[config.mk]
export PLATFORM = asap7
export DESIGN_NAME = score_tracker
export DESIGN_NICKNAME = d
export VERILOG_FILES = /design/src/rtl/score_tracker.sv
export SDC_FILE = /design/constraint.sdc
export NUM_CORES = 1
export LEC_CHECK = 0
export ABC_CLOCK_PERIOD_IN_PS = 570
export BUFFER_PORTS_ARGS = -buffer_cell BUFx2_ASAP7_75t_R
export CORE_ASPECT_RATIO = 1.75
export CORE_UTILIZATION = 60
export CORNER = BC
export CTS_CLUSTER_SIZE = 30
export DETAILED_ROUTE_END_ITERATION = 12
export GPL_ROUTABILITY_DRIVEN = 0
export MAX_ROUTING_LAYER = M5
export PLACE_DENSITY_LB_ADDON = 0.12
export SLEW_MARGIN = 40
export SYNTH_ARGS = -nofsm -noshare
export SYNTH_HDL_FRONTEND = slang
export SYNTH_SLANG_ARGS = --single-unit
[constraint.sdc]
# times in ps, capacitances in fF
create_clock -name clk -period 570 [get_ports clk]
set_clock_uncertainty 5 [all_clocks]
set_input_delay 0 -clock clk [delete_from_list [all_inputs] [get_ports clk]]
set_output_delay 0 -clock clk [all_outputs]
set_load 3 [all_outputs]
[src/rtl/score_tracker.sv]
// score_tracker
//   Counts pipes cleared by the bird during a game and saturates at MAX_SCORE.
//   Keeps the best score seen since reset, and flags a new record when a game
//   ends above the previous best.
//
// Ports
//   clk         in   system clock, rising edge
//   reset       in   synchronous, active-high reset
//   game_start  in   start/restart request (level)
//   pipe_passed in   high while the bird is inside a pipe scoring window
//   game_over   in   collision / end of game (level, honoured only in PLAY)
//   score       out  current game score (registered)
//   high_score  out  best score since reset (registered)
//   new_record  out  last finished game beat the previous high score
//   playing     out  FSM is in PLAY (decoded from the state register)
module score_tracker #(
   parameter int SCORE_W      = 8,
   parameter int MAX_SCORE    = 255,
   parameter int PTS_PER_PIPE = 1
) (
   input  logic               clk,
   input  logic               reset,
   input  logic               game_start,
   input  logic               pipe_passed,
   input  logic               game_over,
   output logic [SCORE_W-1:0] score,
   output logic [SCORE_W-1:0] high_score,
   output logic               new_record,
   output logic               playing
);

   typedef enum logic [1:0] {
      IDLE = 2'd0,
      PLAY = 2'd1,
      OVER = 2'd2
   } state_t;

   localparam logic [SCORE_W:0]   PTS_EXT = (SCORE_W+1)'(PTS_PER_PIPE);
   localparam logic [SCORE_W:0]   MAX_EXT = (SCORE_W+1)'(MAX_SCORE);
   localparam logic [SCORE_W-1:0] MAX_VAL = SCORE_W'(MAX_SCORE);

   state_t             state_q, state_d;
   logic [SCORE_W-1:0] score_q, score_d;
   logic [SCORE_W-1:0] high_q,  high_d;
   logic               rec_q,   rec_d;
   logic               pipe_q;
   logic               pass_edge;

   // The sum is formed one bit wider so a score near the top of the range
   // cannot wrap before it is compared against the ceiling.
   function automatic logic [SCORE_W-1:0] sat_add(input logic [SCORE_W-1:0] s);
      logic [SCORE_W:0] sum;
      sum = {1'b0, s} + PTS_EXT;
      if (sum > MAX_EXT) return MAX_VAL;
      else               return sum[SCORE_W-1:0];
   endfunction

   // One point per rising edge of pipe_passed, however long it stays high.
   assign pass_edge = pipe_passed & ~pipe_q;

   always_comb begin
      state_d = state_q;
      score_d = score_q;
      high_d  = high_q;
      rec_d   = rec_q;
      unique case (state_q)
         IDLE, OVER: begin
            // game_over is deliberately ignored here; only a start moves on.
            if (game_start) begin
               state_d = PLAY;
               score_d = '0;
               rec_d   = 1'b0;
            end
         end
         PLAY: begin
            if (game_over) begin
               // The final score is latched as-is; a coincident edge is dropped.
               state_d = OVER;
               if (score_q > high_q) begin
                  high_d = score_q;
                  rec_d  = 1'b1;
               end else begin
                  rec_d  = 1'b0;
               end
            end else if (pass_edge) begin
               score_d = sat_add(score_q);
            end
         end
         default: state_d = IDLE;
      endcase
   end

   always_ff @(posedge clk) begin
      if (reset) begin
         state_q <= IDLE;
         score_q <= '0;
         high_q  <= '0;
         rec_q   <= 1'b0;
         pipe_q  <= 1'b0;
      end else begin
         state_q <= state_d;
         score_q <= score_d;
         high_q  <= high_d;
         rec_q   <= rec_d;
         pipe_q  <= pipe_passed;
      end
   end

   assign score      = score_q;
   assign high_score = high_q;
   assign new_record = rec_q;
   assign playing    = (state_q == PLAY);

endmodule

==> results of run 1 <==
stage by stage:
stage	power [uW]	instance area, um2	setup WS [ps]	hold WS (ps)	std cells
final	103.7	21.45	340.5	2.271	217
after global routing	106.2	21.45	335.3	1.211	217
after CTS	104.0	21.45	342.9	0.5573	217
after detailed placement	75.75	20.38	341.9	6.310	203
after global placement	75.54	20.38	342.3	5.892	203
after floorplan	73.54	17.64	354.6	-10.27	134
logic make-up (layout without fill, tap and decap cells):
logic type / Yosys count / in the layout / synth area share
xor gates and xnor gates: 7 / 7 / 0.06364
DFF: 20 / 20 / 0.3306
adders and majority gates: 1 / 1 / 0.007438
and+or+nand+nor: 29 / 29 / 0.1529
AOI/OAI and AO/OA: 48 / 48 / 0.3620
buffers and inverters: 29 / 60 / 0.08347
worst max-delay path, delay by kind of cell (launching register included):
family	cells	cell delay [ps]
compound gates	4	136
flops	1	57
simple gates	1	21
cell type report:
cell class / count / area (um2)
clock buffers: 4 / 0.3353
well taps: 52 / 1.516
fillers: 155 / 6.984
flip-flops and latches: 20 / 5.832
multi-input cells: 85 / 10.34
inverters: 24 / 1.094
repair buffers: 32 / 2.333
worst paths after layout:
check | startpoint | endpoint | slack [ps] | depth (start not counted)
setup reg to reg | score[0]$_SDFFE_PP0P_ | high_score[7]$_SDFFE_PP0P_ | 340 | 5
hold / removal | reset | state_q[0]$_SDFFE_PP0P_ | 2 | 5
hold reg to reg | score[7]$_SDFFE_PP0P_ | score[6]$_SDFFE_PP0P_ | 42 | 1
setup / recovery | score[0]$_SDFFE_PP0P_ | high_score[7]$_SDFFE_PP0P_ | 340 | 5
power by group:
part           internal, uW  switching [uW]
Combinational          8.72            10.5
Sequential             54.6            1.40
Clock                  11.4            17.0
Total                  74.7            28.9
what timing repair did:
item,in CTS,in global routing
gates resized for setup,0,0
hold buffers,10,0
setup buffers,0,0
hold endpoints to repair,5,0
cell usage in the layout, fill, tap and decap left out:
| cell type | instances |
|---|---|
| BUFx2 | 35 |
| INVx1 | 21 |
| DFFHQNx1 | 20 |
| OA211x2 | 11 |
| AND2x2 | 9 |
| AO21x1 | 9 |
| AO211x2 | 8 |
| OA21x2 | 6 |
| XOR2x2 | 5 |
| AOI21x1 | 5 |
| NAND2x1 | 4 |
| AO22x1 | 4 |
| NOR2x1 | 4 |
| INVx2 | 3 |
| OR3x1 | 3 |
| OR4x1 | 3 |
| AND3x1 | 3 |
| XNOR2x2 | 2 |
| AOI22x1 | 2 |
| AO221x1 | 2 |
| MAJx2 | 1 |
| OR5x1 | 1 |
| NAND2x2 | 1 |
| AND5x1 | 1 |
| AO33x2 | 1 |
| BUFx4f | 1 |
synthesized netlist by cell type, drive strengths merged:
master / count / area [um2]
AND2: 9 / 0.7873
AND3: 3 / 0.2624
AND5: 1 / 0.1166
AO21: 9 / 0.7873
AO211: 8 / 1.866
AO22: 4 / 0.5249
AO221: 2 / 0.2916
AO33: 1 / 0.1458
AOI21: 5 / 0.5832
AOI22: 2 / 0.2916
BUF: 5 / 0.3791
DFFHQN: 20 / 5.832
INV: 24 / 1.094
MAJ: 1 / 0.1312
NAND2: 5 / 0.4957
NOR2: 4 / 0.3499
OA21: 6 / 0.6124
OA211: 11 / 1.283
OR3: 3 / 0.2624
OR4: 3 / 0.3062
OR5: 1 / 0.1166
XNOR2: 2 / 0.3208
XOR2: 5 / 0.8019
layer usage:
layer,part of all wire,track usage
M2,0.32,0.1427
M3,0.56,0.1808
M4,0.064,0.01664
M5,0.055,0.03939
M6,0,-
M7,0,-
sequential cells by signal, indices dropped and copies added, names as in the netlist:
register and cells:
pipe_q 1, high_score 8, state_q 2, score 8, new_record 1
==> results.md, run 1 <==
* Status: complete, no violations
* CP Launch Type: register
* Unrepaired setup endpoints after global routing: false
* Mapped Area at 17.64 um2
* Antenna Violating Nets Remaining at 0
* Seq/Total Area, Yosys at 0.3306
* Largest net degree at the start of global routing at 18
* Critical path, cell by cell: OA211x2, OR3x1, AO21x1, AOI21x1, OA211x2
* Post-Syn Area per Cell at 0.1317 um2
* Crit-path most repeated cell: OA211x2
* CP Class: reg -> reg
* Final worst path period need at 229.5 ps
* Post-synthesis cell count at 134
* Width of the die at 6.098 um
* Root buf cell: BUFx2
* Area of the die at 55.93 um2
* WP data required at 592 ps
* CTS sink count at 20
* First-pass GRT wire length at 564 um
* Final core occ at 0.7544
* Final setup viols at 0
* Port bufs at 22
* Fin crit share at 0.4027
* Final Hold Viols at 0
* Mapped Nets at 139
* Worst Path Max Fanout at 9
* Slew Limit Fails at 0
* Total CTS buffers at 3
* Worst-path clk slew at 26 ps
* Critical Path End Type: register
* Hold Crit Class: in -> reg
* Initial DRT Pass Iterations at 2
* WL M2 at 110 um
* Core Region at 28.43 um2
* Worst vdd ir at 0.001835 V
* #FFs+latches synth at 20
* Slowest CP cell: DFFHQNx1
* Lkg Pwr at 0.01391 uW
* Distinct cells, synth at 26
* Overall routing resource usage at 0.1034
* Drt wl/cell at 1.590 um
* Number of global-route vias before repair at 1,290
* Post-Route WL at 345 um
* Pwr/cell area at 4834 nW/um2
* Max cap viols at 0
* DR vias/cell at 6.217
* Layout area overhead at 21.57%
* DR WL M3 at 193 um
* Nets@finish at 171
* Initial DRC Count at 9
* YS warnings at 1
* Routed vias at 1,349
* GRT Residual Overflow at 0
* Fmax at 4357 MHz
* Initial core utilization at 0.6205
* CTS tree: done
* Worst EP arrival at 252 ps
* Least-Margin Pin Slew at 75.35 ps
* Sum Neg Setup Slack at 0 ps
* DRC viols at 0
* Clk buf depth at 2
* Worst rel slew slack at 0.7645
* Worst skew pair latency at 35 ps
* M4 wire length at 22 um
* Crit-path max cell delay at 57 ps
* Die Height at 9.172 um
* Hpwl dp at 263.1 um
* Std cell rows at 26
* H-tree Lvls at 1
* Share of post-route cells with drive strength above 1 at 0.5030
* IO Pins at 23
* Diode count at 0
Note: power is estimated with default switching activity, not from simulation.
==> inputs of run 2 (changes only) <==
--- a/config.mk
+++ b/config.mk
@@ -5,10 +5,10 @@
 export SDC_FILE = /design/constraint.sdc
 export NUM_CORES = 1
 export LEC_CHECK = 0
-export ABC_CLOCK_PERIOD_IN_PS = 570
+export ABC_CLOCK_PERIOD_IN_PS = 200
 export BUFFER_PORTS_ARGS = -buffer_cell BUFx2_ASAP7_75t_R
 export CORE_ASPECT_RATIO = 1.75
-export CORE_UTILIZATION = 60
+export CORE_UTILIZATION = 50
 export CORNER = BC
 export CTS_CLUSTER_SIZE = 30
 export DETAILED_ROUTE_END_ITERATION = 12
==> constraint.sdc (replaced) <==
# times in ps, capacitances in fF
create_clock -name clk -period 200 [get_ports clk]
set_clock_uncertainty 5 [all_clocks]
set_input_delay 0 -clock clk [delete_from_list [all_inputs] [get_ports clk]]
set_output_delay 0 -clock clk [all_outputs]
set_load 3 [all_outputs]
==> run 2 against run 1 <==
Die area increased by 14%. Clock-buffer cell count decreased by 1. First-iteration DRC count increased by 140%. Worst setup slack got worse by 350 ps. Largest cell class unchanged. The run now ends with negative setup slack unresolved.
==> results.md, run 2 (synthesis results as in run 1) <==
* Status: finished, violations left
* Failing checks: negative setup slack
* H-tree Lvls at 1 (unchanged)
* Commonest non-fill, non-tap cells in the layout: 36 x BUFx2, 29 x BUFx3, 21 x INVx1, 18 x DFFHQNx1, 11 x OA211x2
* Largest net degree at the start of global routing at 18 (unchanged)
* GRT Residual Overflow at 0 (unchanged)
* DRC viols at 0 (unchanged)
* Final core occ at 0.7278 (-0.02657)
* Inst Count DP at 233 (+15%)
* Worst rel slew slack at 0.7593 (-0.005252)
* CTS tree: done
* Layout area overhead at 38.10%
* Worst-path clk slew at 24 ps (-2 ps)
* Commonest non-fill, non-tap cell in the layout: BUFx2
* Std cell rows at 28 (+7.7%)
* Unrepaired setup endpoints after global routing: true
* Area of the die at 63.98 um2 (+14%)
* Multi-input gate area at 10.61 um2 (+2.7%)
* CTS sink count at 20 (unchanged)
* Register area at 5.861 um2 (+0.50%)
* Slew Limit Fails at 0 (unchanged)
* Final Hold Viols at 0 (unchanged)
* Non-filler cells, final at 252 (+16%)
* Total chip power at 296.1 uW (+190%)
* Filler Cell Count at 197 (+27%)
* Diode count at 0 (unchanged)
* Initial DRT Pass Iterations at 4 (+2)
* Die Height at 9.858 um (+7.5%)
* Core Region at 33.48 um2 (+18%)
* Drt wl/cell at 1.544 um (-2.9%)
* Final worst path period need at 212.3 ps (-17.26 ps)
* Max cap viols at 0 (unchanged)
* Final Cell Area at 24.36 um2 (+14%)
* Antenna Violating Nets Remaining at 0 (unchanged)
* CP Launch Type: register
* Initial core utilization at 0.5270 (-0.09352)
* Pwr/cell area at 12,150 nW/um2 (+150%)
* Port bufs at 22 (unchanged)
* Routed vias at 1,479 (+9.6%)
* WP data required at 222 ps (-370 ps)
* First-pass GRT wire length at 632 um (+12%)
* Cell Area, Placed at 22.80 um2 (+12%)
* Fmax at 4711 MHz (+8.1%)
* Worst EP arrival at 234 ps (-18 ps)
* Total CTS buffers at 3 (unchanged)
* Initial DRC Count at 22 (+13)
* Root buf cell: BUFx2
* Fin crit share at 1.061 (+0.6586)
* Lkg Pwr at 0.01806 uW (+30%)
* Nets@finish at 203 (+19%)
* Hold Crit Class: in -> reg
* Final WS setup at -12.25 ps (-352.7 ps)
* Final setup viols at 8 (+8)
* Number of global-route vias before repair at 1,420 (+10%)
* Worst skew pair latency at 34 ps (about the same)
* Critical Path End Type: register
* Post-Route WL at 389 um (+13%)
* Clk buf depth at 2 (unchanged)
* IO Pins at 23 (unchanged)
* CP Class: reg -> reg
* DR vias/cell at 5.869 (-5.6%)
* Hpwl dp at 304.6 um (+16%)
* Width of the die at 6.490 um (+6.4%)
* Worst Path Max Fanout at 5 (-4)
* Least-Margin Pin Slew at 77.03 ps (+1.680 ps)
* Share of post-route cells with drive strength above 1 at 0.5918 (+0.08881)
* Sum Neg Setup Slack at -88.22 ps (-88.22 ps)
* Overall routing resource usage at 0.1019 (-0.001563)
* Worst vdd ir at 0.004179 V (+130%)
==> run 2: timing repair <==
action | CTS | global route
resized for setup | 1 | 1
gates cloned | 2 | 0
setup buffers | 0 | 3
hold buffers | 10 | 1
setup endpoints to repair | 9 | 11
hold endpoints to repair | 5 | 1
pin swaps | 4 | 0
==> run 2: worst paths after layout <==
path                               from                         end  slack (ps)  depth (start not counted)
setup reg to reg  score[4]$_SDFFE_PP0P_  high_score[4]$_SDFFE_PP0P_         -12                          6
setup / recovery  score[4]$_SDFFE_PP0P_  high_score[4]$_SDFFE_PP0P_         -12                          6
hold / removal                    reset     state_q[1]$_SDFFE_PP0P_           2                          5
hold reg to reg   score[7]$_SDFFE_PP0P_       score[6]$_SDFFE_PP0P_          52                          2
==> run 2: per-stage QoR <==
stage	setup WS (ps)	hold WS (ps)
floorplan	-14.34	-10.27
global placement	-13.30	5.978
detailed placement	-16.73	6.160
CTS	-10.63	0.2308
global route	-13.86	1.287
finish	-12.25	2.480
==> run 2: routing by layer <==
layer,up-vias,wire (um),track usage
M1,599,-,-
M2,799,124,0.1475
M3,65,231,0.1860
M4,16,20,0.01454
M5,0,12,0.02503
M6,0,0,-
M7,-,0,-
==> run 2: cell type report <==
cell class | count | share of cell area
Clock buffer | 3 | 0.008977
Inverter | 24 | 0.04488
Sequential cell | 20 | 0.2406
Timing Repair Buffer | 62 | 0.2029
Multi-Input combinational cell | 87 | 0.4357
Tap cell | 56 | 0.06703
==> run 2: critical path, cell delays in order, from the launching register on <==
cell and delay [ps]:
DFFHQNx2 47, XOR2x2 21, OR4x1 28, OR5x1 39, NAND2x2 23, AO211x2 22
OA211x2 19
==> run 2: where the power goes <==
group / internal, uW / switching [uW] / leakage [uW] / total [uW]
Combinational: 34.5 / 37.4 / 0.0146 / 71.9
Sequential: 156 / 2.49 / 0.00338 / 158
Clock: 20.6 / 45.4 / 0.000130 / 66.0
==> inputs of run 3 (changes only) <==
--- a/config.mk
+++ b/config.mk
@@ -8,7 +8,7 @@
 export ABC_CLOCK_PERIOD_IN_PS = 200
 export BUFFER_PORTS_ARGS = -buffer_cell BUFx2_ASAP7_75t_R
 export CORE_ASPECT_RATIO = 1.75
-export CORE_UTILIZATION = 50
+export CORE_UTILIZATION = 43
 export CORNER = BC
 export CTS_CLUSTER_SIZE = 30
 export DETAILED_ROUTE_END_ITERATION = 12
==> run 3 against run 2 <==
The run still ends with negative setup slack unresolved. Maximum frequency increased by 0.96%. Sequential cell count unchanged. Worst setup slack improved by 2.0 ps. Global-route usage shrank 0.87 points. Critical path depth unchanged. Register-to-register slack improved by 2 ps. Highest routed layer unchanged. Critical path type unchanged. Cell area rose by 0.18%. Final cell count up 1.6%. Via count down 1.7%. Non-clock buffer count down 2. Wire length rose by 3.9%. Clock-buffer cell count grew 1.
==> results.md, run 3 (synthesis results as in run 1) <==
* Total chip power at 309.4 uW (+4.5%)
* Area of the die at 71.64 um2 (+12%)
* Worst skew pair latency at 36 ps (+2 ps)
* CP Class: reg -> reg
* Slowest CP cell: DFFHQNx1
* Worst Path Max Fanout at 10 (+5)
* Least-Margin Pin Slew at 78.56 ps (+1.536 ps)
* WHS Path Cells at 5 (unchanged)
* Final WS setup at -10.23 ps (+2.026 ps)
* Worst slack, placed at -14.37 ps (+2.361 ps)
* Std cell rows at 31 (+11%)
* Largest net degree at the start of global routing at 18 (unchanged)
* Hold Path Sink: state_q[0]$_SDFFE_PP0P_
* CP Launch Type: register
* CTS sink count at 20 (unchanged)
* Unrepaired setup endpoints after global routing: true
* Status: finished, violations left
* Filler Cell Count at 254 (+29%)
* Min-delay src: reset
* Commonest non-fill, non-tap cell in the layout: BUFx2
* R2R depth at 6 (unchanged)
* Post-Route WL at 404 um (+3.9%)
* H-tree Lvls at 1 (unchanged)
* Commonest non-fill, non-tap cells in the layout: 35 x BUFx2, 27 x BUFx3, 21 x INVx1, 18 x DFFHQNx1, 11 x OA211x2
* First-pass GRT wire length at 661 um (+4.6%)
* Routed vias at 1,454 (-1.7%)
* Initial DRT Pass Iterations at 2 (-2)
* Critical Path End Type: register
* Hpwl dp at 323.5 um (+6.2%)
* Worst rel slew slack at 0.7545 (-0.004799)
* Lkg Pwr at 0.01791 uW (-0.86%)
* Worst EP arrival at 233 ps (about the same)
* Layout area overhead at 38.35%
* Slew Limit Fails at 0 (unchanged)
* Clk buf depth at 2 (unchanged)
* Final core occ at 0.6067 (-0.1210)
* Hold Crit Class: in -> reg
* DRC viols at 0 (unchanged)
* CP bufs+invs at 0 (unchanged)
* Worst vdd ir at 0.004183 V (about the same)
* Crit-path max cell delay at 46 ps (-2 ps)
* WP data required at 223 ps (about the same)
* Max cap viols at 0 (unchanged)
* Failing checks: negative setup slack
* Port bufs at 22 (unchanged)
* Final worst path period need at 210.2 ps (-2.026 ps)
* Diode count at 0 (unchanged)
* DR vias/cell at 5.680 (-3.2%)
* Overall routing resource usage at 0.09314 (-0.008729)
* Final Hold Viols at 0 (unchanged)
* Initial core utilization at 0.4386 (-0.08843)
* RR Startpoint: score[7]$_SDFFE_PP0P_
* CTS tree: done
* Drt wl/cell at 1.578 um (+2.2%)
* Die Height at 10.47 um (+6.2%)
* Worst-path clk slew at 27 ps (+3 ps)
* GRT Residual Overflow at 0 (unchanged)
* Final setup viols at 8 (unchanged)
* Fmax at 4757 MHz (+0.96%)
* Reg2reg setup slack at -10 ps (+2 ps)
* Critical path, cell by cell: XOR2x2, OR4x1, OR5x1, NAND2x2, AO211x2, OA211x2
* Share of post-route cells with drive strength above 1 at 0.5876 (-0.004208)
* Core Region at 40.23 um2 (+20%)
* Top delay family on crit path: simple AND/OR/NAND/NOR gates
* Root buf cell: BUFx2
* Width of the die at 6.841 um (+5.4%)
* Total CTS buffers at 3 (unchanged)
* R2r endpoint: high_score[3]$_SDFFE_PP0P_
* Nets@finish at 200 (-1.5%)
* Number of global-route vias before repair at 1,518 (+6.9%)
* Pwr/cell area at 12,680 nW/um2 (+4.3%)
* Initial DRC Count at 29 (+32%)
* IO Pins at 23 (unchanged)
* Antenna Violating Nets Remaining at 0 (unchanged)
* Fin crit share at 1.051 (-0.01013)
==> run 3: cell count changes in the layout (fill, tap and decap cells not counted), sizes merged <==
cell   before  now
BUF        65   64
NAND2       6    5
==> run 3: tightest hold or removal path: stages <==
cell and delay (ps):
BUFx2 10, BUFx2 12, BUFx2 15, AOI21x1 6
BUFx2 13
==> run 3: final cells by class <==
class / instances / area (um2) / share of cell area
Timing Repair Buffer: 60 / 4.841 / 0.1983
Inverter: 24 / 1.094 / 0.04480
Sequential cell: 20 / 5.861 / 0.2401
Clock buffer: 4 / 0.3353 / 0.01374
Multi-Input combinational cell: 86 / 10.47 / 0.4289
Tap cell: 62 / 1.808 / 0.07407
==> run 3: how the worst max path moves through the flow <==
stage / cells after the start / from / slack [ps] / endpoint
after CTS: 6 / score[7]$_SDFFE_PP0P_ / -10 / high_score[3]$_SDFFE_PP0P_
after global placement: 6 / score[4]$_SDFFE_PP0P_ / -13 / high_score[2]$_SDFFE_PP0P_
after floorplan: 6 / score[7]$_SDFFE_PP0P_ / -14 / high_score[1]$_SDFFE_PP0P_
final: 6 / score[7]$_SDFFE_PP0P_ / -10 / high_score[3]$_SDFFE_PP0P_
after global routing: 6 / score[7]$_SDFFE_PP0P_ / -15 / high_score[2]$_SDFFE_PP0P_
after detailed placement: 6 / score[7]$_SDFFE_PP0P_ / -14 / high_score[2]$_SDFFE_PP0P_
==> run 3: what timing repair did <==
item	4_1_cts	5_1_grt
hold buffers	10	0
hold endpoints to repair	6	0
pin swaps	0	2
gates resized for setup	0	1
gates cloned	1	0
setup buffers	0	1
setup endpoints to repair	9	13
==> run 3: per-stage QoR <==
step                      TNS [ps]  hold slack [ps]  area, um2  instances
after global routing        -112.8           0.9771      24.41        256
after floorplan             -119.1           -10.27      17.67        134
after detailed placement    -116.2            6.229      23.12        240
after global placement      -109.4            5.897      23.12        240
final                       -69.96            2.122      24.41        256
after CTS                   -67.69           0.2552      24.30        255
==> run 3: power by group <==
part	total, uW	switching (uW)	internal, uW
sequential	158	2.53	156
clock	82.9	50.4	32.5
combinational	68.3	35.1	33.2
total	309	88.0	221
==> run 3: layer usage <==
metal	GRT usage	vias up	wire, um
M7	-	-	0
M6	-	0	0
M5	0.02563	0	12
M4	0.01296	16	11
M3	0.1842	47	244
M2	0.1170	798	135
M1	-	593	-
